Note: the PDK is modified. The flow below ran on IHP SG13G2 with a modified .lib file, in which the cells' delays, pin capacitances and power were randomly rescaled. The results are therefore not those of the original IHP SG13G2. The other PDK files (.lef, .gds, wire RC) are unchanged.

--- config.mk ---
export PLATFORM = ihp-sg13g2
export DESIGN_NAME = apb_bridge_master_arbiter
export DESIGN_NICKNAME = d
export VERILOG_FILES = /design/src/rtl/apb_arb_pkg.sv /design/src/rtl/rr_arbiter_core.sv /design/src/rtl/apb_bridge_master_arbiter.sv
export SDC_FILE = /design/constraint.sdc
export NUM_CORES = 1
export LEC_CHECK = 0
export BUFFER_PORTS_ARGS = -buffer_cell sg13g2_buf_2
export CAP_MARGIN = 20
export CORE_UTILIZATION = 48
export CTS_CLUSTER_SIZE = 8
export DETAILED_ROUTE_END_ITERATION = 10
export LIB_FILES = /design/modified/sg13g2_stdcell_typ_1p20V_25C.lib
export PLACE_DENSITY_LB_ADDON = 0.3
export SYNTH_ARGS = -nofsm -noshare
export SYNTH_HDL_FRONTEND = slang
export SYNTH_SLANG_ARGS = --single-unit
--- constraint.sdc ---
create_clock -name PCLK_PM -period 2.26 [get_ports PCLK_PM]
set_input_delay 0.113 -clock PCLK_PM [delete_from_list [all_inputs] [get_ports PCLK_PM]]
set_output_delay 0.113 -clock PCLK_PM [all_outputs]
set_load 0.01 [all_outputs]
--- src/rtl/apb_arb_pkg.sv ---
// Shared definitions for the APB bridge master-port arbiter.
//   arb_state_e : transfer sequencer states (2 bits)
//   WdCntW      : width of the ACCESS-phase watchdog counter
package apb_arb_pkg;

  typedef enum logic [1:0] {
    StIdle   = 2'd0,
    StSetup  = 2'd1,
    StAccess = 2'd2,
    StGap    = 2'd3
  } arb_state_e;

  localparam int unsigned WdCntW = 16;

endpackage

--- src/rtl/rr_arbiter_core.sv ---
// Combinational round-robin pick with lock override.
// Ports:
//   i_valid    : per-requester request vector
//   i_ptr      : index with highest priority for this pick
//   i_lock     : lock flag from the last completed transfer
//   i_lock_id  : owner of the lock (index of the last grant)
//   o_gnt_oh   : one-hot grant (zero when nothing is valid)
//   o_gnt_id   : index of the granted requester
//   o_gnt_vld  : a winner exists
module rr_arbiter_core #(
  parameter int unsigned NREQ = 4,
  parameter int unsigned IDW  = 2
) (
  input  logic [NREQ-1:0] i_valid,
  input  logic [IDW-1:0]  i_ptr,
  input  logic            i_lock,
  input  logic [IDW-1:0]  i_lock_id,
  output logic [NREQ-1:0] o_gnt_oh,
  output logic [IDW-1:0]  o_gnt_id,
  output logic            o_gnt_vld
);

  int unsigned    w_j;
  logic [IDW-1:0] w_jx;

  always_comb begin
    o_gnt_oh  = '0;
    o_gnt_id  = '0;
    o_gnt_vld = 1'b0;
    w_j       = 0;
    w_jx      = '0;
    if (i_lock && i_valid[i_lock_id]) begin
      o_gnt_id  = i_lock_id;
      o_gnt_vld = 1'b1;
    end else begin
      // Scan upward from the pointer, wrapping at NREQ; first hit wins.
      for (int unsigned k = 0; k < NREQ; k++) begin
        w_j  = (32'(i_ptr) + k) % NREQ;
        w_jx = IDW'(w_j);
        if (!o_gnt_vld && i_valid[w_jx]) begin
          o_gnt_id  = w_jx;
          o_gnt_vld = 1'b1;
        end
      end
    end
    if (o_gnt_vld) begin
      o_gnt_oh[o_gnt_id] = 1'b1;
    end
  end

endmodule

--- src/rtl/apb_bridge_master_arbiter.sv ---
// Shares the PCLK_PM master port of the APB-to-APB bridge between NREQ requesters.
// Round-robin arbitration with per-requester lock, SETUP/ACCESS/GAP sequencing,
// response routing back to the owner, and a sticky ACCESS-phase watchdog.
// Ports:
//   PCLK_PM, PRESETN_PM             : clock, async active-low reset
//   REQ_VALID/LOCK/WRITE/ADDR/WDATA : requester side (ADDR/WDATA flattened, 32b each)
//   REQ_READY                       : one-hot accept, combinational, IDLE only
//   RSP_VALID/RDATA/ERR             : one-cycle completion to the owner
//   PADDR/PWRITE/PENABLE/PWDATA_PM  : to bridge
//   PRDATA/PREADY/PSLVERR_PM        : from bridge (PREADY is a one-cycle pulse)
//   GRANT_ID, BUSY                  : current/last owner, state != IDLE
//   TIMEOUT, TIMEOUT_CLR            : sticky watchdog flag and its synchronous clear
module apb_bridge_master_arbiter
  import apb_arb_pkg::*;
#(
  parameter int unsigned NREQ      = 4,
  parameter int unsigned IDW       = 2,
  parameter int unsigned TO_CYCLES = 256
) (
  input  logic             PCLK_PM,
  input  logic             PRESETN_PM,
  input  logic [NREQ-1:0]  REQ_VALID,
  input  logic [NREQ-1:0]  REQ_LOCK,
  input  logic [NREQ-1:0]  REQ_WRITE,
  input  logic [NREQ*32-1:0] REQ_ADDR,
  input  logic [NREQ*32-1:0] REQ_WDATA,
  output logic [NREQ-1:0]  REQ_READY,
  output logic [NREQ-1:0]  RSP_VALID,
  output logic [31:0]      RSP_RDATA,
  output logic             RSP_ERR,
  output logic [31:0]      PADDR_PM,
  output logic             PWRITE_PM,
  output logic             PENABLE_PM,
  output logic [31:0]      PWDATA_PM,
  input  logic [31:0]      PRDATA_PM,
  input  logic             PREADY_PM,
  input  logic             PSLVERR_PM,
  output logic [IDW-1:0]   GRANT_ID,
  output logic             BUSY,
  output logic             TIMEOUT,
  input  logic             TIMEOUT_CLR
);

  // Counter value seen during the TO_CYCLES-th ACCESS cycle; TIMEOUT sets on that edge.
  localparam logic [WdCntW-1:0] ToLimM1 = (TO_CYCLES == 0) ? '0 : WdCntW'(TO_CYCLES - 1);

  arb_state_e        r_state, w_state_nxt;
  logic [31:0]       r_paddr, r_pwdata, r_rsp_rdata;
  logic              r_pwrite, r_penable, r_rsp_err, r_lock, r_timeout;
  logic [NREQ-1:0]   r_rsp_valid;
  logic [IDW-1:0]    r_grant_id, r_rr_ptr;
  logic [WdCntW-1:0] r_wd_cnt;

  logic [NREQ-1:0]   w_gnt_oh;
  logic [IDW-1:0]    w_gnt_id;
  logic              w_gnt_vld, w_accept, w_done, w_to_hit;

  rr_arbiter_core #(
    .NREQ (NREQ),
    .IDW  (IDW)
  ) u_rr (
    .i_valid   (REQ_VALID),
    .i_ptr     (r_rr_ptr),
    .i_lock    (r_lock),
    .i_lock_id (r_grant_id),
    .o_gnt_oh  (w_gnt_oh),
    .o_gnt_id  (w_gnt_id),
    .o_gnt_vld (w_gnt_vld)
  );

  always_comb begin
    w_state_nxt = r_state;
    w_accept    = 1'b0;
    w_done      = 1'b0;
    unique case (r_state)
      StIdle: begin
        if (w_gnt_vld) begin
          w_accept    = 1'b1;
          w_state_nxt = StSetup;
        end
      end
      StSetup:  w_state_nxt = StAccess;
      StAccess: begin
        if (PREADY_PM) begin
          w_done      = 1'b1;
          w_state_nxt = StGap;
        end
      end
      StGap:    w_state_nxt = StIdle;
      default:  w_state_nxt = StIdle;
    endcase
  end

  assign w_to_hit = (TO_CYCLES != 0) && (r_state == StAccess) && (r_wd_cnt == ToLimM1);

  always_ff @(posedge PCLK_PM or negedge PRESETN_PM) begin
    if (!PRESETN_PM) begin
      r_state <= StIdle;
    end else begin
      r_state <= w_state_nxt;
    end
  end

  always_ff @(posedge PCLK_PM or negedge PRESETN_PM) begin
    if (!PRESETN_PM) begin
      r_paddr     <= '0;
      r_pwdata    <= '0;
      r_pwrite    <= 1'b0;
      r_penable   <= 1'b0;
      r_rsp_valid <= '0;
      r_rsp_rdata <= '0;
      r_rsp_err   <= 1'b0;
      r_grant_id  <= '0;
      r_rr_ptr    <= '0;
      r_lock      <= 1'b0;
      r_wd_cnt    <= '0;
      r_timeout   <= 1'b0;
    end else begin
      if (w_accept) begin
        r_paddr    <= REQ_ADDR[w_gnt_id*32 +: 32];
        r_pwdata   <= REQ_WDATA[w_gnt_id*32 +: 32];
        r_pwrite   <= REQ_WRITE[w_gnt_id];
        r_grant_id <= w_gnt_id;
        r_rr_ptr   <= (w_gnt_id == IDW'(NREQ - 1)) ? '0 : w_gnt_id + 1'b1;
      end

      // A stale lock whose owner has gone quiet is dropped so plain round-robin resumes.
      if (r_state == StIdle && r_lock && !REQ_VALID[r_grant_id]) begin
        r_lock <= 1'b0;
      end

      if (r_state == StSetup) begin
        r_penable <= 1'b1;
      end

      if (w_done) begin
        r_rsp_rdata <= r_pwrite ? 32'h0 : PRDATA_PM;
        r_rsp_err   <= PSLVERR_PM;
        r_rsp_valid <= NREQ'(1) << r_grant_id;
        r_penable   <= 1'b0;
        r_lock      <= REQ_LOCK[r_grant_id];
      end else if (r_state == StGap) begin
        r_rsp_valid <= '0;
      end

      if (r_state == StAccess) begin
        if (r_wd_cnt != '1) begin
          r_wd_cnt <= r_wd_cnt + 1'b1;
        end
      end else if (r_state == StGap) begin
        r_wd_cnt <= '0;
      end

      // Set has priority over clear.
      if (w_to_hit) begin
        r_timeout <= 1'b1;
      end else if (TIMEOUT_CLR) begin
        r_timeout <= 1'b0;
      end
    end
  end

  assign REQ_READY  = (r_state == StIdle) ? w_gnt_oh : '0;
  assign BUSY       = (r_state != StIdle);
  assign RSP_VALID  = r_rsp_valid;
  assign RSP_RDATA  = r_rsp_rdata;
  assign RSP_ERR    = r_rsp_err;
  assign PADDR_PM   = r_paddr;
  assign PWDATA_PM  = r_pwdata;
  assign PWRITE_PM  = r_pwrite;
  assign PENABLE_PM = r_penable;
  assign GRANT_ID   = r_grant_id;
  assign TIMEOUT    = r_timeout;

endmodule

--- ihp-sg13g2_excerpts/config.mk ---
# From ihp-sg13g2/config.mk (excerpt)
# A value set with ?= is a default, which the design's own settings replace.
export DONT_USE_CELLS += \
sg13g2_lgcp_1 \
sg13g2_sighold \
sg13g2_slgcp_1 \
sg13g2_dfrbp_2
export IO_PLACER_V ?= Metal2
export IO_PLACER_H ?= Metal3
export CORE_MARGIN ?= 17.5
export PLACE_DENSITY ?= 0.65
export MIN_ROUTING_LAYER    ?= Metal2
export MAX_ROUTING_LAYER    ?= Metal5
--- ihp-sg13g2_excerpts/tech.lef ---
# From ihp-sg13g2/lef/sg13g2_tech.lef (excerpt)
LAYER Metal1
  TYPE ROUTING ;
  DIRECTION HORIZONTAL ;
  PITCH 0.42 ;
  WIDTH 0.16 ;
END Metal1
LAYER Metal2
  TYPE ROUTING ;
  DIRECTION VERTICAL ;
  PITCH 0.48 ;
  WIDTH 0.20 ;
END Metal2
LAYER Metal3
  TYPE ROUTING ;
  DIRECTION HORIZONTAL ;
  PITCH 0.42 ;
  WIDTH 0.20 ;
END Metal3
LAYER Metal4
  TYPE ROUTING ;
  DIRECTION VERTICAL ;
  PITCH 0.48 ;
  WIDTH 0.20 ;
END Metal4
LAYER Metal5
  TYPE ROUTING ;
  DIRECTION HORIZONTAL ;
  PITCH 0.42 ;
  WIDTH 0.20 ;
END Metal5
# From ihp-sg13g2/lef/sg13g2_stdcell.lef (excerpt)
SITE CoreSite
  CLASS CORE ;
  SIZE 0.48 BY 3.78 ;
END CoreSite
--- ihp-sg13g2_excerpts/setRC.tcl ---
# From ihp-sg13g2/setRC.tcl (excerpt)
# Resistance in kohm and capacitance in pF, per um of wire. Final timing uses extracted values instead.
set_layer_rc -layer Metal2 -resistance 2.53519E-03 -capacitance 1.69121E-04
set_layer_rc -layer Metal3 -resistance 1.54329E-03 -capacitance 1.82832E-04
set_layer_rc -layer Metal4 -resistance 6.31424E-04 -capacitance 1.66454E-04
set_layer_rc -layer Metal5 -resistance 6.84051E-04 -capacitance 8.57431E-05
set_wire_rc -signal -resistance 2.07259E-03 -capacitance 1.73072E-04
set_wire_rc -clock -resistance 2.48603E-03 -capacitance 1.44812E-04
--- ihp-sg13g2_excerpts/modified/cells.lib ---
/* Modified .lib (not the original IHP SG13G2 values) */
/* Excerpt of the modified library that the flow read. Cells: for some kinds of gate, the type with
   the most instances after synthesis of the first run. It also covers part of the worst setup path
   after synthesis of the first run. Some of that path's arcs have their delay table, with only the
   index points near the path's slews and loads. Where several tables fit an arc's edges, the
   slowest sets its delay; tables that set no delay on this path are left out. The other tables are
   samples, cut to their first index points. Other cells, attributes and tables are omitted. */
/* /design/modified/sg13g2_stdcell_typ_1p20V_25C.lib (modified) */
library (sg13g2_stdcell_typ_1p20V_25C) {
  delay_model : table_lookup;
  capacitive_load_unit (1,pf);
  leakage_power_unit : "1pW";
  time_unit : "1ns";
  voltage_unit : "1V";
  nom_voltage : 1.2;
  power_lut_template (POWER_7x7ds1) {
    variable_1 : input_transition_time;
    variable_2 : total_output_net_capacitance;
  }
  lu_table_template (TIMING_DELAY_7x7ds1) {
    variable_1 : input_net_transition;
    variable_2 : total_output_net_capacitance;
  }
  power_lut_template (passive_POWER_7x1ds1) {
    variable_1 : input_transition_time;
  }
  cell (sg13g2_a21oi_1) {
    area : 9.072;
    cell_leakage_power : 104.174;
    pin (Y) {
      direction : "output";
      function : "!((A1*A2)+B1)";
    }
    pin (A1) {
      direction : "input";
      capacitance : 0.00253169;
      rise_capacitance : 0.00250817;
      fall_capacitance : 0.00255521;
    }
    pin (A2) {
      direction : "input";
      capacitance : 0.00256157;
      rise_capacitance : 0.00260049;
      fall_capacitance : 0.00252265;
    }
    pin (B1) {
      direction : "input";
      capacitance : 0.00241776;
      rise_capacitance : 0.00247699;
      fall_capacitance : 0.00235854;
    }
  }
  cell (sg13g2_a221oi_1) {
    area : 14.5152;
    pin (Y) {
      direction : "output";
      function : "!((A1*A2)+(B1*B2)+C1)";
      timing () {
        related_pin : "C1";
        timing_sense : negative_unate;
        timing_type : combinational;
        when : "(!A1 * !A2 * B1 * !B2)";
        cell_rise (TIMING_DELAY_7x7ds1) {
          index_1 ("0.0186, 0.0966, 0.174");
          index_2 ("0.001, 0.0234");
          values ( \
            "0.0535352, 0.200539", \
            "0.0785254, 0.228958", \
            "0.096177, 0.257177" \
          );
        }
      }
    }
    pin (A1) {
      direction : "input";
      capacitance : 0.0024919;
      rise_capacitance : 0.00247065;
      fall_capacitance : 0.00251315;
    }
    pin (A2) {
      direction : "input";
      capacitance : 0.00252207;
      rise_capacitance : 0.00256264;
      fall_capacitance : 0.00248152;
    }
    pin (B1) {
      direction : "input";
      capacitance : 0.00245661;
      rise_capacitance : 0.00244962;
      fall_capacitance : 0.00246359;
    }
    pin (B2) {
      direction : "input";
      capacitance : 0.0025373;
      rise_capacitance : 0.00259161;
      fall_capacitance : 0.00248299;
    }
    pin (C1) {
      direction : "input";
      capacitance : 0.00239896;
      rise_capacitance : 0.00246403;
      fall_capacitance : 0.00233388;
    }
  }
  cell (sg13g2_and2_1) {
    area : 9.072;
    cell_leakage_power : 143.114;
    pin (X) {
      direction : "output";
      function : "(A*B)";
    }
    pin (A) {
      direction : "input";
      capacitance : 0.00223745;
      rise_capacitance : 0.00223905;
      fall_capacitance : 0.00223585;
    }
    pin (B) {
      direction : "input";
      capacitance : 0.00223179;
      rise_capacitance : 0.00227876;
      fall_capacitance : 0.00218481;
    }
  }
  cell (sg13g2_and4_1) {
    area : 14.5152;
    pin (X) {
      direction : "output";
      function : "(A*B*C*D)";
      timing () {
        related_pin : "A";
        timing_sense : positive_unate;
        timing_type : combinational;
        cell_rise (TIMING_DELAY_7x7ds1) {
          index_1 ("0.0186, 0.0966");
          index_2 ("0.001, 0.0234");
          values ( \
            "0.114921, 0.198617", \
            "0.145299, 0.229687" \
          );
        }
      }
    }
    pin (A) {
      direction : "input";
      capacitance : 0.0020854;
      rise_capacitance : 0.00207363;
      fall_capacitance : 0.00209716;
    }
    pin (B) {
      direction : "input";
      capacitance : 0.0021963;
      rise_capacitance : 0.00222663;
      fall_capacitance : 0.00216595;
    }
    pin (C) {
      direction : "input";
      capacitance : 0.00219225;
      rise_capacitance : 0.00223077;
      fall_capacitance : 0.00215372;
    }
    pin (D) {
      direction : "input";
      capacitance : 0.00219925;
      rise_capacitance : 0.00224609;
      fall_capacitance : 0.00215241;
    }
  }
  cell (sg13g2_buf_2) {
    area : 9.072;
    cell_leakage_power : 147.051;
    pin (X) {
      direction : "output";
      function : "A";
    }
    pin (A) {
      direction : "input";
      capacitance : 0.00233114;
      rise_capacitance : 0.00237007;
      fall_capacitance : 0.00229221;
    }
  }
  cell (sg13g2_buf_8) {
    area : 23.5872;
    pin (X) {
      direction : "output";
      function : "A";
      timing () {
        related_pin : "A";
        timing_sense : positive_unate;
        timing_type : combinational;
        cell_rise (TIMING_DELAY_7x7ds1) {
          index_1 ("0.0186, 0.0966, 0.174");
          index_2 ("0.001, 0.1872");
          values ( \
            "0.064251, 0.148018", \
            "0.10773, 0.192849", \
            "0.136017, 0.223394" \
          );
        }
      }
    }
    pin (A) {
      direction : "input";
      capacitance : 0.00762354;
      rise_capacitance : 0.00775088;
      fall_capacitance : 0.00749622;
    }
  }
  cell (sg13g2_dfrbpq_1) {
    area : 48.9888;
    cell_leakage_power : 357.361;
    pin (Q) {
      direction : "output";
      function : "IQ";
      timing () {
        related_pin : "CLK";
        timing_sense : non_unate;
        timing_type : rising_edge;
        cell_rise (TIMING_DELAY_7x7ds1) {
          index_1 ("0.0186, 0.0966");
          index_2 ("0.001, 0.0234");
          values ( \
            "0.226652, 0.321256", \
            "0.28113, 0.376568" \
          );
        }
      }
    }
    pin (CLK) {
      direction : "input";
      capacitance : 0.00271429;
      rise_capacitance : 0.00290996;
      fall_capacitance : 0.002486;
      internal_power () {
        rise_power (passive_POWER_7x1ds1) {
          index_1 ("0.0186, 0.0966");
          values ( \
            "0.0159074, 0.0153511" \
          );
        }
      }
    }
    pin (D) {
      direction : "input";
      capacitance : 0.00139123;
      rise_capacitance : 0.00138134;
      fall_capacitance : 0.00140113;
    }
    pin (RESET_B) {
      direction : "input";
      capacitance : 0.00498493;
      rise_capacitance : 0.00499466;
      fall_capacitance : 0.00497681;
    }
    ff (IQ,IQN) {
      clear : "RESET_B'";
      clocked_on : "CLK";
      next_state : "D";
    }
  }
  cell (sg13g2_inv_1) {
    area : 5.4432;
    cell_leakage_power : 53.5527;
    pin (Y) {
      direction : "output";
      function : "!(A)";
      timing () {
        related_pin : "A";
        timing_sense : negative_unate;
        timing_type : combinational;
        cell_rise (TIMING_DELAY_7x7ds1) {
          index_1 ("0.0186, 0.0966, 0.174");
          index_2 ("0.001, 0.0234");
          values ( \
            "0.027968, 0.11546", \
            "0.0541734, 0.173235", \
            "0.0672646, 0.219001" \
          );
        }
      }
    }
    pin (A) {
      direction : "input";
      capacitance : 0.00278143;
      rise_capacitance : 0.00283162;
      fall_capacitance : 0.00273124;
    }
  }
  cell (sg13g2_mux2_1) {
    area : 18.144;
    cell_leakage_power : 307.924;
    pin (X) {
      direction : "output";
      function : "(!S*A0)+(S*A1)";
      timing () {
        related_pin : "S";
        timing_sense : negative_unate;
        timing_type : combinational;
        when : "(A0 * !A1)";
        cell_fall (TIMING_DELAY_7x7ds1) {
          index_1 ("0.0186, 0.0966");
          index_2 ("0.001, 0.0234");
          values ( \
            "0.198208, 0.292698", \
            "0.245949, 0.340336" \
          );
        }
      }
    }
    pin (A0) {
      direction : "input";
      capacitance : 0.00216883;
      rise_capacitance : 0.00220195;
      fall_capacitance : 0.0021357;
    }
    pin (A1) {
      direction : "input";
      capacitance : 0.00225;
      rise_capacitance : 0.00228298;
      fall_capacitance : 0.00221701;
    }
    pin (S) {
      direction : "input";
      capacitance : 0.00393924;
      rise_capacitance : 0.00397534;
      fall_capacitance : 0.00390314;
    }
  }
  cell (sg13g2_nand2_1) {
    area : 7.2576;
    cell_leakage_power : 79.6207;
    pin (Y) {
      direction : "output";
      function : "!(A*B)";
      timing () {
        related_pin : "A";
        timing_sense : negative_unate;
        timing_type : combinational;
        cell_rise (TIMING_DELAY_7x7ds1) {
          index_1 ("0.0186, 0.0966, 0.174");
          index_2 ("0.001, 0.0234, 0.039");
          values ( \
            "0.0247626, 0.0946777, 0.141805", \
            "0.0476391, 0.141169, 0.189977", \
            "0.0590554, 0.178006, 0.232643" \
          );
        }
      }
    }
    pin (A) {
      direction : "input";
      capacitance : 0.00265506;
      rise_capacitance : 0.00269343;
      fall_capacitance : 0.00261668;
    }
    pin (B) {
      direction : "input";
      capacitance : 0.00273987;
      rise_capacitance : 0.00284835;
      fall_capacitance : 0.00263138;
    }
  }
  cell (sg13g2_nor3_1) {
    area : 9.072;
    cell_leakage_power : 63.7063;
    pin (Y) {
      direction : "output";
      function : "!(A+B+C)";
      timing () {
        related_pin : "A";
        timing_sense : negative_unate;
        timing_type : combinational;
        cell_rise (TIMING_DELAY_7x7ds1) {
          index_1 ("0.0186, 0.0966");
          index_2 ("0.001, 0.0234, 0.039");
          values ( \
            "0.100564, 0.361039, 0.539906", \
            "0.134065, 0.396909, 0.576337" \
          );
        }
      }
      internal_power () {
        related_pin : "C";
        rise_power (POWER_7x7ds1) {
          index_1 ("0.0186, 0.0966");
          index_2 ("0.001, 0.0234");
          values ( \
            "0.00497417, 0.00552133", \
            "0.00474812, 0.00516209" \
          );
        }
      }
    }
    pin (A) {
      direction : "input";
      capacitance : 0.00340241;
      rise_capacitance : 0.00335625;
      fall_capacitance : 0.00344856;
    }
    pin (B) {
      direction : "input";
      capacitance : 0.00341515;
      rise_capacitance : 0.00340429;
      fall_capacitance : 0.00342602;
    }
    pin (C) {
      direction : "input";
      capacitance : 0.0032756;
      rise_capacitance : 0.00336308;
      fall_capacitance : 0.00318811;
    }
  }
  cell (sg13g2_o21ai_1) {
    area : 9.072;
    cell_leakage_power : 108.91;
    pin (Y) {
      direction : "output";
      function : "!((A1+A2)*B1)";
      timing () {
        related_pin : "A1";
        timing_sense : negative_unate;
        timing_type : combinational;
        cell_rise (TIMING_DELAY_7x7ds1) {
          index_1 ("0.0186, 0.0966, 0.174");
          index_2 ("0.001, 0.0234");
          values ( \
            "0.0895676, 0.29966", \
            "0.127767, 0.343083", \
            "0.152605, 0.380245" \
          );
        }
      }
      internal_power () {
        related_pin : "B1";
        rise_power (POWER_7x7ds1) {
          index_1 ("0.0186, 0.0966, 0.174");
          index_2 ("0.001, 0.0234, 0.039");
          values ( \
            "0.00157079, 0.00204713, 0.00204006", \
            "0.00142854, 0.00182821, 0.00186435", \
            "0.00156606, 0.00169404, 0.00182051" \
          );
        }
      }
    }
    pin (A1) {
      direction : "input";
      capacitance : 0.00364127;
      rise_capacitance : 0.00374131;
      fall_capacitance : 0.00354123;
    }
    pin (A2) {
      direction : "input";
      capacitance : 0.00360785;
      rise_capacitance : 0.00380974;
      fall_capacitance : 0.00340595;
    }
    pin (B1) {
      direction : "input";
      capacitance : 0.0034664;
      rise_capacitance : 0.00356359;
      fall_capacitance : 0.00336921;
    }
  }
  cell (sg13g2_or2_1) {
    area : 9.072;
    cell_leakage_power : 96.5118;
    pin (X) {
      direction : "output";
      function : "(A+B)";
      timing () {
        related_pin : "A";
        timing_sense : positive_unate;
        timing_type : combinational;
        cell_rise (TIMING_DELAY_7x7ds1) {
          index_1 ("0.0186, 0.0966");
          index_2 ("0.001, 0.0234, 0.039");
          values ( \
            "0.0450934, 0.0978728, 0.132619", \
            "0.0748243, 0.128022, 0.162811" \
          );
        }
      }
    }
    pin (A) {
      direction : "input";
      capacitance : 0.00264156;
      rise_capacitance : 0.00263145;
      fall_capacitance : 0.00265166;
    }
    pin (B) {
      direction : "input";
      capacitance : 0.00245792;
      rise_capacitance : 0.00251339;
      fall_capacitance : 0.00240244;
    }
  }
  cell (sg13g2_xor2_1) {
    area : 14.5152;
    cell_leakage_power : 116.435;
    pin (X) {
      direction : "output";
      function : "(A^B)";
      timing () {
        related_pin : "A";
        timing_sense : non_unate;
        timing_type : combinational;
        cell_rise (TIMING_DELAY_7x7ds1) {
          index_1 ("0.0186, 0.0966");
          index_2 ("0.001, 0.0234, 0.039");
          values ( \
            "0.0510918, 0.16588, 0.244499", \
            "0.0759855, 0.194677, 0.273551" \
          );
        }
      }
    }
    pin (A) {
      direction : "input";
      capacitance : 0.00626234;
      rise_capacitance : 0.00633688;
      fall_capacitance : 0.0061878;
    }
    pin (B) {
      direction : "input";
      capacitance : 0.00559781;
      rise_capacitance : 0.00568628;
      fall_capacitance : 0.00550935;
    }
  }
}
(results with the modified .lib)
Cells and area after synthesis of the first run, for the excerpt's cell types:

Cells by type
* nand2_1: count 147, total area 1066.9 um^2
* inv_1: count 138, total area 751.2 um^2
* nor3_1: count 134, total area 1215.6 um^2
* o21ai_1: count 134, total area 1215.6 um^2
* dfrbpq_1: count 127, total area 6221.6 um^2
* a21oi_1: count 74, total area 671.3 um^2
* a221oi_1: count 67, total area 972.5 um^2
* buf_2: count 45, total area 408.2 um^2
* buf_8: count 16, total area 377.4 um^2
* and2_1: count 9, total area 81.6 um^2
* mux2_1: count 8, total area 145.2 um^2
* or2_1: count 4, total area 36.3 um^2
* and4_1: count 3, total area 43.5 um^2
* xor2_1: count 2, total area 29.0 um^2
* other types (21): count 181, total area 2070.0 um^2
* total: count 1089, total area 15306.1 um^2

Cell delays on the worst setup path before layout of the first run:

No wires, ideal clock.

* path kind: register to register
* clock arrival at the launching flip-flop: 0.0000 ns

Arc by arc
* dfrbpq_1: timing arc CLK to Q, transitions rise to rise, slew at the input 0.0000 ns, fanout 2, load capacitance 0.0178 pF, arc delay 0.2843 ns
* buf_8: timing arc A to X, transitions rise to rise, slew at the input 0.1181 ns, fanout 6, load capacitance 0.0208 pF, arc delay 0.1247 ns
* mux2_2: timing arc S to X, transitions rise to fall, slew at the input 0.0328 ns, fanout 4, load capacitance 0.0096 pF, arc delay 0.2585 ns
* nand2_1: timing arc A to Y, transitions fall to rise, slew at the input 0.0660 ns, fanout 3, load capacitance 0.0075 pF, arc delay 0.0630 ns
* and4_1: timing arc A to X, transitions rise to rise, slew at the input 0.0534 ns, fanout 1, load capacitance 0.0078 pF, arc delay 0.1538 ns
* buf_8: timing arc A to X, transitions rise to rise, slew at the input 0.0578 ns, fanout 10, load capacitance 0.0293 pF, arc delay 0.0989 ns
* or2_1: timing arc A to X, transitions rise to rise, slew at the input 0.0342 ns, fanout 1, load capacitance 0.0078 pF, arc delay 0.0670 ns
* buf_8: timing arc A to X, transitions rise to rise, slew at the input 0.0340 ns, fanout 7, load capacitance 0.0350 pF, arc delay 0.0882 ns
* buf_16: timing arc A to X, transitions rise to rise, slew at the input 0.0362 ns, fanout 10, load capacitance 0.1122 pF, arc delay 0.0996 ns
* mux2_1: timing arc S to X, transitions rise to fall, slew at the input 0.0485 ns, fanout 1, load capacitance 0.0023 pF, arc delay 0.2221 ns
* a221oi_1: timing arc C1 to Y, transitions fall to rise, slew at the input 0.0489 ns, fanout 1, load capacitance 0.0014 pF, arc delay 0.0658 ns

* arrival: 1.5258 ns
* data required time: 2.0644 ns
* setup slack: 0.5386 ns

(results with the modified .lib)
==> results.json, run 1 <==
{
  "status": "finished with violations",
  "violations": "fanout limit",
  "finalSetupViolations": 0,
  "drc": 0,
  "dp.cells": 1576,
  "ys_seq_elements": 127,
  "drv_slew": 0,
  "die_height_microns": 213.6,
  "n_fill_cell": 1421,
  "clock_sinks": 127,
  "crit_fanout": 8,
  "synth_top_cell_area_share_pct": 40.65,
  "hold-path-endpoint": "PADDR_PM[16]",
  "post-synth-top-count-cell": "nand2_1",
  "p_per_area_mw_per_mm2": 680.1,
  "wirelength_mm": 49.89,
  "root_buffer": "buf_8",
  "grt_pass1_wl_mm": 74.20,
  "reg2reg_to": "PWDATA_PM[17]",
  "ant_nets": 0,
  "fin_crit_ns": 2.091,
  "clock_latency_ns": 0.41,
  "dp_hpwl_mm": 37.64,
  "finClkSkew_ns": 0.008999,
  "ys_warn_count": 1,
  "pin_count": 416,
  "maxSlewHeadroom_pct": 88.50,
  "syn_to_final_growth_pct": 44.80,
  "port_buffers": 415,
  "start_util_pct": 49.43,
  "yosysUniqueCellTypes": 35,
  "layout.nets": 2031,
  "coreArea_sq_mm": 0.03096,
  "worstPathArrival_ns": 1.98,
  "cap_viol_max_count": 0,
  "numCtsBuffers": 49,
  "ys_seq_area_share_pct": 40.65,
  "drt-initial-drc-count": 907,
  "post-route-period-util_pct": 92.52,
  "final_core_util_pct": 71.58,
  "grt_pass1_vias": 10568,
  "syn_area_sq_mm": 0.01531,
  "start_kind": "flop",
  "peakVddDrop_v": 0.01408,
  "grt_overflow": 0,
  "grt_setup_unrepaired": "no",
  "critPathCaptureType": "output port",
  "drive_gt1_share_pct": 28.58,
  "h-tree-depth": 5,
  "cp.required_ns": 2.15,
  "synth_nets": 1394,
  "total_leakage_power_nw": 814.8,
  "ys.flop_type": "dfrbpq_1",
  "synth_area_leaders": "dfrbpq_1, nor3_1, o21ai_1, nand2_1, a221oi_1",
  "holdWs_ns": 0.01248,
  "cts_buffer_depth": 3,
  "worstSetupPathType": "reg -> out",
  "synth_cells": 1089,
  "via_count": 10629,
  "holdPathStages": 3,
  "setup_ws_ns": 0.1690,
  "timing.rr.start": "GRANT_ID[1]",
  "hold_viol": 0,
  "clkSlewWorstSetupHoldPaths_ns": 0.03,
  "num_rows": 46,
  "hp-start": "REQ_ADDR[112]",
  "clock.fmax_mhz": 478.2,
  "synth_commonest_cells": "nand2_1, inv_1, nor3_1, o21ai_1, dfrbpq_1",
  "synth_top_area_cell": "dfrbpq_1",
  "viasPerCell": 6.162,
  "post_synth.cell_area_avg_sq_um": 14.06,
  "gp_congestion": 0.6222,
  "antenna_found_initial": 0,
  "regToRegSetupSlack_ns": 0.24,
  "hold_path_class": "in -> reg",
  "firstDrtPassIters": 4,
  "taps": 0,
  "die_w_microns": 213.6,
  "wl_per_cell_microns": 28.92,
  "cts_tree": "done",
  "final_cells": 1725,
  "fin_tns_setup_ns": 0,
  "place_ws_ns": 0.2457,
  "grt_max_degree": 17,
  "r2r_cells": 9,
  "grt_use_total_pct": 14.16,
  "drv_fanout": 1,
  "die-area_sq_mm": 0.04561,
  "n_antenna_cell": 0,
  "worstMarginPinSlew_ns": 0.2884
}
==> area by class of cell <==
cell class | instances | area (sq um) | share of cell area [%]
clock buffers | 49 | 1504 | 6.787
clock inverters | 1 | 5.443 | 0.02456
inverters | 140 | 765.7 | 3.455
multi-input cells | 705 | 6770 | 30.54
flip-flops and latches | 127 | 6222 | 28.07
repair buffers | 703 | 6897 | 31.12
==> layer usage <==
| metal | GRT usage, % | vias to the layer above | share of wire [%] | wire length, microns |
|---|---|---|---|---|
| Metal2 | 35.20 | 4922 | 49 | 24560 |
| Metal4 | 0.7366 | 0 | 6.5 | 3243 |
| Metal1 | - | 5164 | - | - |
| Metal5 | 0 | - | 0 | 0 |
| Metal3 | 22.11 | 543 | 44 | 22090 |
==> sequential cells by signal, indices dropped and copies added (netlist names) <==
signal,flops
PADDR_PM,32
PWDATA_PM,32
RSP_RDATA,32
r_wd_cnt,16
RSP_VALID,4
GRANT_ID,2
r_rr_ptr,2
r_state,2
PENABLE_PM,1
PWRITE_PM,1
RSP_ERR,1
TIMEOUT,1
r_lock,1
==> worst max-delay path by stage <==
| stage | from | to | slack (ns) | depth (start not counted) |
|---|---|---|---|---|
| finish | GRANT_ID[1] | REQ_READY[1] | 0.17 | 8 |
| floorplan | GRANT_ID[1] | PADDR_PM[1] | 0.54 | 10 |
| detailed placement | GRANT_ID[1] | PWDATA_PM[17] | 0.25 | 9 |
| global placement | GRANT_ID[1] | PWDATA_PM[18] | 0.30 | 8 |
| global route | GRANT_ID[1] | REQ_READY[3] | 0.02 | 9 |
| CTS | GRANT_ID[1] | REQ_READY[1] | 0.04 | 9 |
==> metrics by stage <==
stage | instance area, sq um | total power, mW
floorplan | 15310 | 10.25
global placement | 19040 | 11.58
detailed placement | 19040 | 11.71
CTS | 22160 | 14.94
global route | 22160 | 15.70
finish | 22160 | 15.07
==> worst max-delay path, stage by stage (launching register included) <==
cell and delay, ns:
dfrbpq_1 0.28, mux2_2 0.30, nand2_1 0.08, and4_2 0.22
or2_1 0.16, buf_8 0.14, buf_1 0.17, nor2_1 0.09
buf_2 0.11
==> placed cells by master, fill, tap and decap left out, drive strengths merged <==
cell	Yosys	layout
mux4	1	1
dlygate4sd3	0	98
a22oi	6	6
and2	9	9
dfrbpq	127	127
and4	3	3
a21o	5	5
nand2b	4	4
nor2	27	27
o21ai	134	134
inv	140	141
a21oi	74	74
or2	4	4
a221oi	67	67
nor3	135	135
nor4	61	61
or3	1	1
mux2	9	9
nand4	2	2
nand3b	3	3
xnor2	1	1
xor2	2	2
buf	117	654
nand2	148	148
nor2b	4	4
nand3	5	5
==> power breakdown <==
part / switching [mW] / internal [mW]
Sequential: 0.365 / 6.30
Combinational: 2.95 / 2.34
Clock: 0.818 / 2.31
==> kinds of logic (layout without fill, tap and decap cells) <==
family | after synthesis | after routing | share of synthesized area [%]
flops | 127 | 127 | 40.65
xor+xnor | 3 | 3 | 0.2845
buf+inv | 257 | 893 | 15.15
mux | 10 | 10 | 1.328
compound gates | 286 | 286 | 19.52
simple gates | 406 | 406 | 23.07
==> timing repair <==
action / 4_1_cts / 5_1_grt
hold endpoints to repair: 97 / 0
gates resized for setup: 0 / 3
setup endpoints to repair: 2 / 2
hold buffers: 98 / 0
setup buffers: 1 / 0
Note: power is estimated with default switching activity, not from simulation.
==> run 2: changes to the inputs <==
CORE_UTILIZATION = 50   (was 48)
CTS_CLUSTER_SIZE = 7   (was 8)
(results with the modified .lib)
==> results.json, run 2 (synthesis gave the netlist of run 1 again) <==
{
  "status": "finished with violations",
  "violations": "fanout limit",
  "hold_viol": 0,
  "grt_overflow": 0,
  "peakVddDrop_v": 0.01362,
  "fin_crit_ns": 2.202,
  "cp_cell_sequence": "mux2_2 -> nand2_1 -> and4_2 -> or2_2 -> buf_8 -> buf_2 -> buf_2 -> nor2_1 -> buf_2",
  "worstMarginPinSlew_ns": 0.3164,
  "hp-start": "REQ_WRITE[1]",
  "grt_pass1_wl_mm": 76.72,
  "cap_viol_max_count": 0,
  "finalSetupViolations": 0,
  "die_height_microns": 210.0,
  "power.total_mw": 15.10,
  "maxSlewHeadroom_pct": 87.38,
  "start_kind": "flop",
  "taps": 0,
  "grt_pass1_vias": 10571,
  "clock_sinks": 127,
  "drive_gt1_share_pct": 28.89,
  "reg2reg_to": "PADDR_PM[19]",
  "grt_max_degree": 17,
  "critPathCaptureType": "output port",
  "firstDrtPassIters": 5,
  "holdPathStages": 3,
  "crit_fanout": 8,
  "numCtsBuffers": 49,
  "layout_commonest_cell": "buf_2",
  "coreArea_sq_mm": 0.02964,
  "viasPerCell": 6.325,
  "finClkSkew_ns": 0.006594,
  "clock.fmax_mhz": 454.1,
  "port_buffers": 415,
  "worstSetupPathType": "reg -> out",
  "cp.required_ns": 2.15,
  "p_per_area_mw_per_mm2": 680.7,
  "num_rows": 45,
  "timing.rr.start": "GRANT_ID[1]",
  "antenna_found_initial": 0,
  "start_util_pct": 51.64,
  "n_antenna_cell": 0,
  "syn_to_final_growth_pct": 44.97,
  "wirelength_mm": 51.89,
  "h-tree-depth": 5,
  "grt_setup_unrepaired": "yes",
  "final_cells": 1731,
  "pin_count": 416,
  "hold-path-endpoint": "PWRITE_PM",
  "die_w_microns": 210.0,
  "critPathSlowestCell": "mux2_2",
  "wl_per_cell_microns": 29.97,
  "root_buffer": "buf_8",
  "post-route-period-util_pct": 97.45,
  "ant_nets": 0,
  "drt-initial-drc-count": 995,
  "hold_path_class": "in -> reg",
  "mostFrequentLayoutCells": "buf_2, buf_1, nand2_1",
  "gp_congestion": 0.6311,
  "via_count": 10949,
  "grt_use_total_pct": 15.13,
  "dp_hpwl_mm": 37.75,
  "path_common_cell": "buf_2",
  "drv_fanout": 1,
  "drc": 0,
  "layout.nets": 2037,
  "cpPeakStageDelay_ns": 0.32,
  "worstPathArrival_ns": 2.09,
  "cts_tree": "done",
  "die-area_sq_mm": 0.04409,
  "cts_buffer_depth": 3,
  "clock_latency_ns": 0.41,
  "regToRegSetupSlack_ns": 0.14,
  "r2r_cells": 9,
  "clkSlewWorstSetupHoldPaths_ns": 0.03,
  "drv_slew": 0,
  "total_leakage_power_nw": 717.6,
  "startpoint": "GRANT_ID[1]",
  "dp.cells": 1581
}
## run 2: changes by cell type in the layout (fill, tap and decap cells not counted)
cell,previous run,this run
buf_2,427,434
buf_8,41,38
and4_1,2,1
and4_2,1,2
buf_4,0,1
dlygate4sd3_1,98,99
or2_1,4,3
or2_2,0,1
## run 2: worst max-delay path: cells and delay by family, from the launching register on
kind          cells  cell delay, ns
mux               1            0.32
flops             1            0.30
buf+inv           4            0.53
simple gates      4            0.54
## run 2: what timing repair did
item,4_1_cts,5_1_grt
resized for setup,3,8
gates cloned,0,0
setup buffers,1,0
hold buffers,99,0
endpoints found under the hold margin,96,0
setup endpoints to repair,2,12
## run 2: per-layer routing
layer	vias to the layer above	global-route usage [%]	wire, microns
Metal5	-	0	35
Metal4	10	1.197	4357
Metal3	684	23.19	22880
Metal2	5074	37.88	24610
Metal1	5181	-	-
## run 2: stage by stage
step | cell area (sq um) | TNS [ns] | util (%) | hold WS [ns] | worst slack [ns]
finish | 22190 | 0 | 74.87 | 0.02582 | 0.05772
global route | 22190 | -0.06448 | 74.87 | 0.01304 | -0.06435
CTS | 22170 | 0 | 74.81 | 0.002114 | 0.003942
detailed placement | 19030 | 0 | 64.21 | 0.3140 | 0.1335
global placement | 19020 | 0 | 64.19 | 0.3151 | 0.2512
floorplan | 15310 | 0 | - | 0.2304 | 0.5386
## run 2: power breakdown
| part | internal (mW) | total (mW) | switching (mW) |
|---|---|---|---|
| Combinational | 2.34 | 5.35 | 3.01 |
| Clock | 2.31 | 3.10 | 0.792 |
| Sequential | 6.30 | 6.66 | 0.359 |
| Total | 10.9 | 15.1 | 4.16 |
## run 2: cell type report
type / instances / area, sq um
Clock inverter: 1 / 5.443
Inverter: 140 / 765.7
Timing Repair Buffer: 709 / 6920
Multi-Input combinational cell: 705 / 6773
Fill cell: 1269 / 7448
Sequential cell: 127 / 6222
Clock buffer: 49 / 1504
## run 2: how the worst max path moves through the flow
stage	end	slack, ns	cells after the start
after global placement	PWDATA_PM[15]	0.25	9
after detailed placement	PWDATA_PM[14]	0.13	9
after floorplan	PADDR_PM[1]	0.54	10
after global routing	REQ_READY[1]	-0.06	9
after CTS	REQ_READY[1]	0.004	9
final	REQ_READY[1]	0.06	9
==> run 3: changes to the inputs <==
RECOVER_POWER = 50   (was unset)
(results with the modified .lib)
==> results.json, run 3 (synthesis gave the netlist of run 1 again) <==
{
  "drv_slew": 0,
  "final_core_util_pct": 74.53,
  "total_leakage_power_nw": 720.4,
  "place_ws_ns": 0.1335,
  "n_antenna_cell": 0,
  "grt_setup_unrepaired": "yes",
  "cp_cell_sequence": "mux2_2 -> nand2_1 -> and4_2 -> or2_2 -> buf_8 -> buf_2 -> buf_2 -> nor2_1 -> buf_2",
  "die-area_sq_mm": 0.04409,
  "p_per_area_mw_per_mm2": 679.9,
  "drive_gt1_share_pct": 25.65,
  "wirelength_mm": 51.91,
  "setup_ws_ns": 0.06459,
  "finalSetupViolations": 0,
  "final_cells": 1731,
  "cap_viol_max_count": 0,
  "cts_buffer_depth": 3,
  "post-route-period-util_pct": 97.14,
  "gp_congestion": 0.6311,
  "critPathCaptureType": "output port",
  "grt_use_total_pct": 15.13,
  "path_buf_inv": 4,
  "dp_hpwl_mm": 37.75,
  "cts_tree": "done",
  "cpPeakStageDelay_ns": 0.32,
  "grt_pass1_wl_mm": 76.72,
  "fin_crit_ns": 2.195,
  "regToRegSetupSlack_ns": 0.15,
  "fin_tns_setup_ns": 0,
  "start_util_pct": 51.64,
  "violations": "fanout limit",
  "h-tree-depth": 5,
  "root_buffer": "buf_8",
  "taps": 0,
  "worstMarginPinSlew_ns": 0.3165,
  "multi_input_area_sq_mm": 0.006773,
  "critical_path.top_delay_family": "simple AND/OR/NAND/NOR gates",
  "peakVddDrop_v": 0.01369,
  "numCtsBuffers": 49,
  "worstPathArrival_ns": 2.08,
  "clock.fmax_mhz": 455.5,
  "maxSlewHeadroom_pct": 87.38,
  "pin_count": 416,
  "clkSlewWorstSetupHoldPaths_ns": 0.03,
  "drv_fanout": 1,
  "worstSetupPathType": "reg -> out",
  "layout.nets": 2037,
  "n_fill_cell": 1291,
  "viasPerCell": 6.308,
  "layout_commonest_cell": "buf_2",
  "drt-initial-drc-count": 1025,
  "firstDrtPassIters": 9,
  "critPathSlowestCell": "mux2_2",
  "syn_to_final_growth_pct": 44.31,
  "hold_viol": 0,
  "finClkSkew_ns": 0.006580,
  "die_w_microns": 210.0,
  "num_rows": 45,
  "grt_max_degree": 17,
  "start_kind": "flop",
  "holdWs_ns": 0.02563,
  "seqCellArea_sq_mm": 0.006222,
  "path_common_cell": "buf_2",
  "status": "finished with violations",
  "antenna_found_initial": 0,
  "die_height_microns": 210.0,
  "via_count": 10920,
  "cp.required_ns": 2.15,
  "clock_latency_ns": 0.41,
  "wl_per_cell_microns": 29.99,
  "dp.cells": 1581,
  "hold_path_class": "in -> reg",
  "grt_overflow": 0,
  "drc": 0,
  "coreArea_sq_mm": 0.02964,
  "mostFrequentLayoutCells": "buf_2, buf_1, nand2_1",
  "clock_sinks": 127,
  "port_buffers": 415,
  "grt_pass1_vias": 10571,
  "crit_fanout": 8,
  "ant_nets": 0
}
run 3: worst paths after layout:
kind | startpoint | endpoint | cells after the start
min | REQ_WDATA[48] | PWDATA_PM[16] | 3
max | GRANT_ID[1] | REQ_READY[1] | 9
max in group asynchronous | PRESETN_PM | RSP_RDATA[13] | 4
min in group asynchronous | PRESETN_PM | r_wd_cnt[8] | 2
max reg2reg | GRANT_ID[1] | PADDR_PM[24] | 11
min reg2reg | PADDR_PM[23] | PADDR_PM[23] | 2
run 3: metal layers:
layer / routed length (microns) / part of all wire [%] / GRT usage, %
Metal5: 38 / 0.073 / 0
Metal4: 4059 / 7.8 / 1.197
Metal3: 22960 / 44 / 23.19
Metal2: 24860 / 48 / 37.88
run 3: what timing repair did:
action | in CTS | in global routing
setup buffers | 1 | 0
setup endpoints to repair | 2 | 12
hold buffers | 99 | 0
resized for setup | 3 | 8
hold endpoints to repair | 96 | 0
run 3: stage by stage:
stage                     power [mW]  instance area, sq um
final                          15.02                 22090
after global routing           15.65                 22090
after CTS                      14.92                 22170
after detailed placement       11.70                 19030
after global placement         11.58                 19020
after floorplan                10.25                 15310
run 3: cell type report:
type | instances | area share [%]
Clock buffer | 49 | 6.810
Multi-Input combinational cell | 705 | 30.66
Sequential cell | 127 | 28.17
Timing Repair Buffer | 709 | 30.87
Inverter | 140 | 3.466
Clock inverter | 1 | 0.02464
run 3: report_power, final:
part	switching, mW	total (mW)	internal (mW)
clock	0.795	3.10	2.31
combinational	3.00	5.26	2.26
sequential	0.359	6.66	6.30
total	4.16	15.0	10.9
run 3: worst min-delay path, cell delays in order:
cell and delay (ns):
buf_2 0.07, o21ai_1 0.14, a221oi_1 0.06
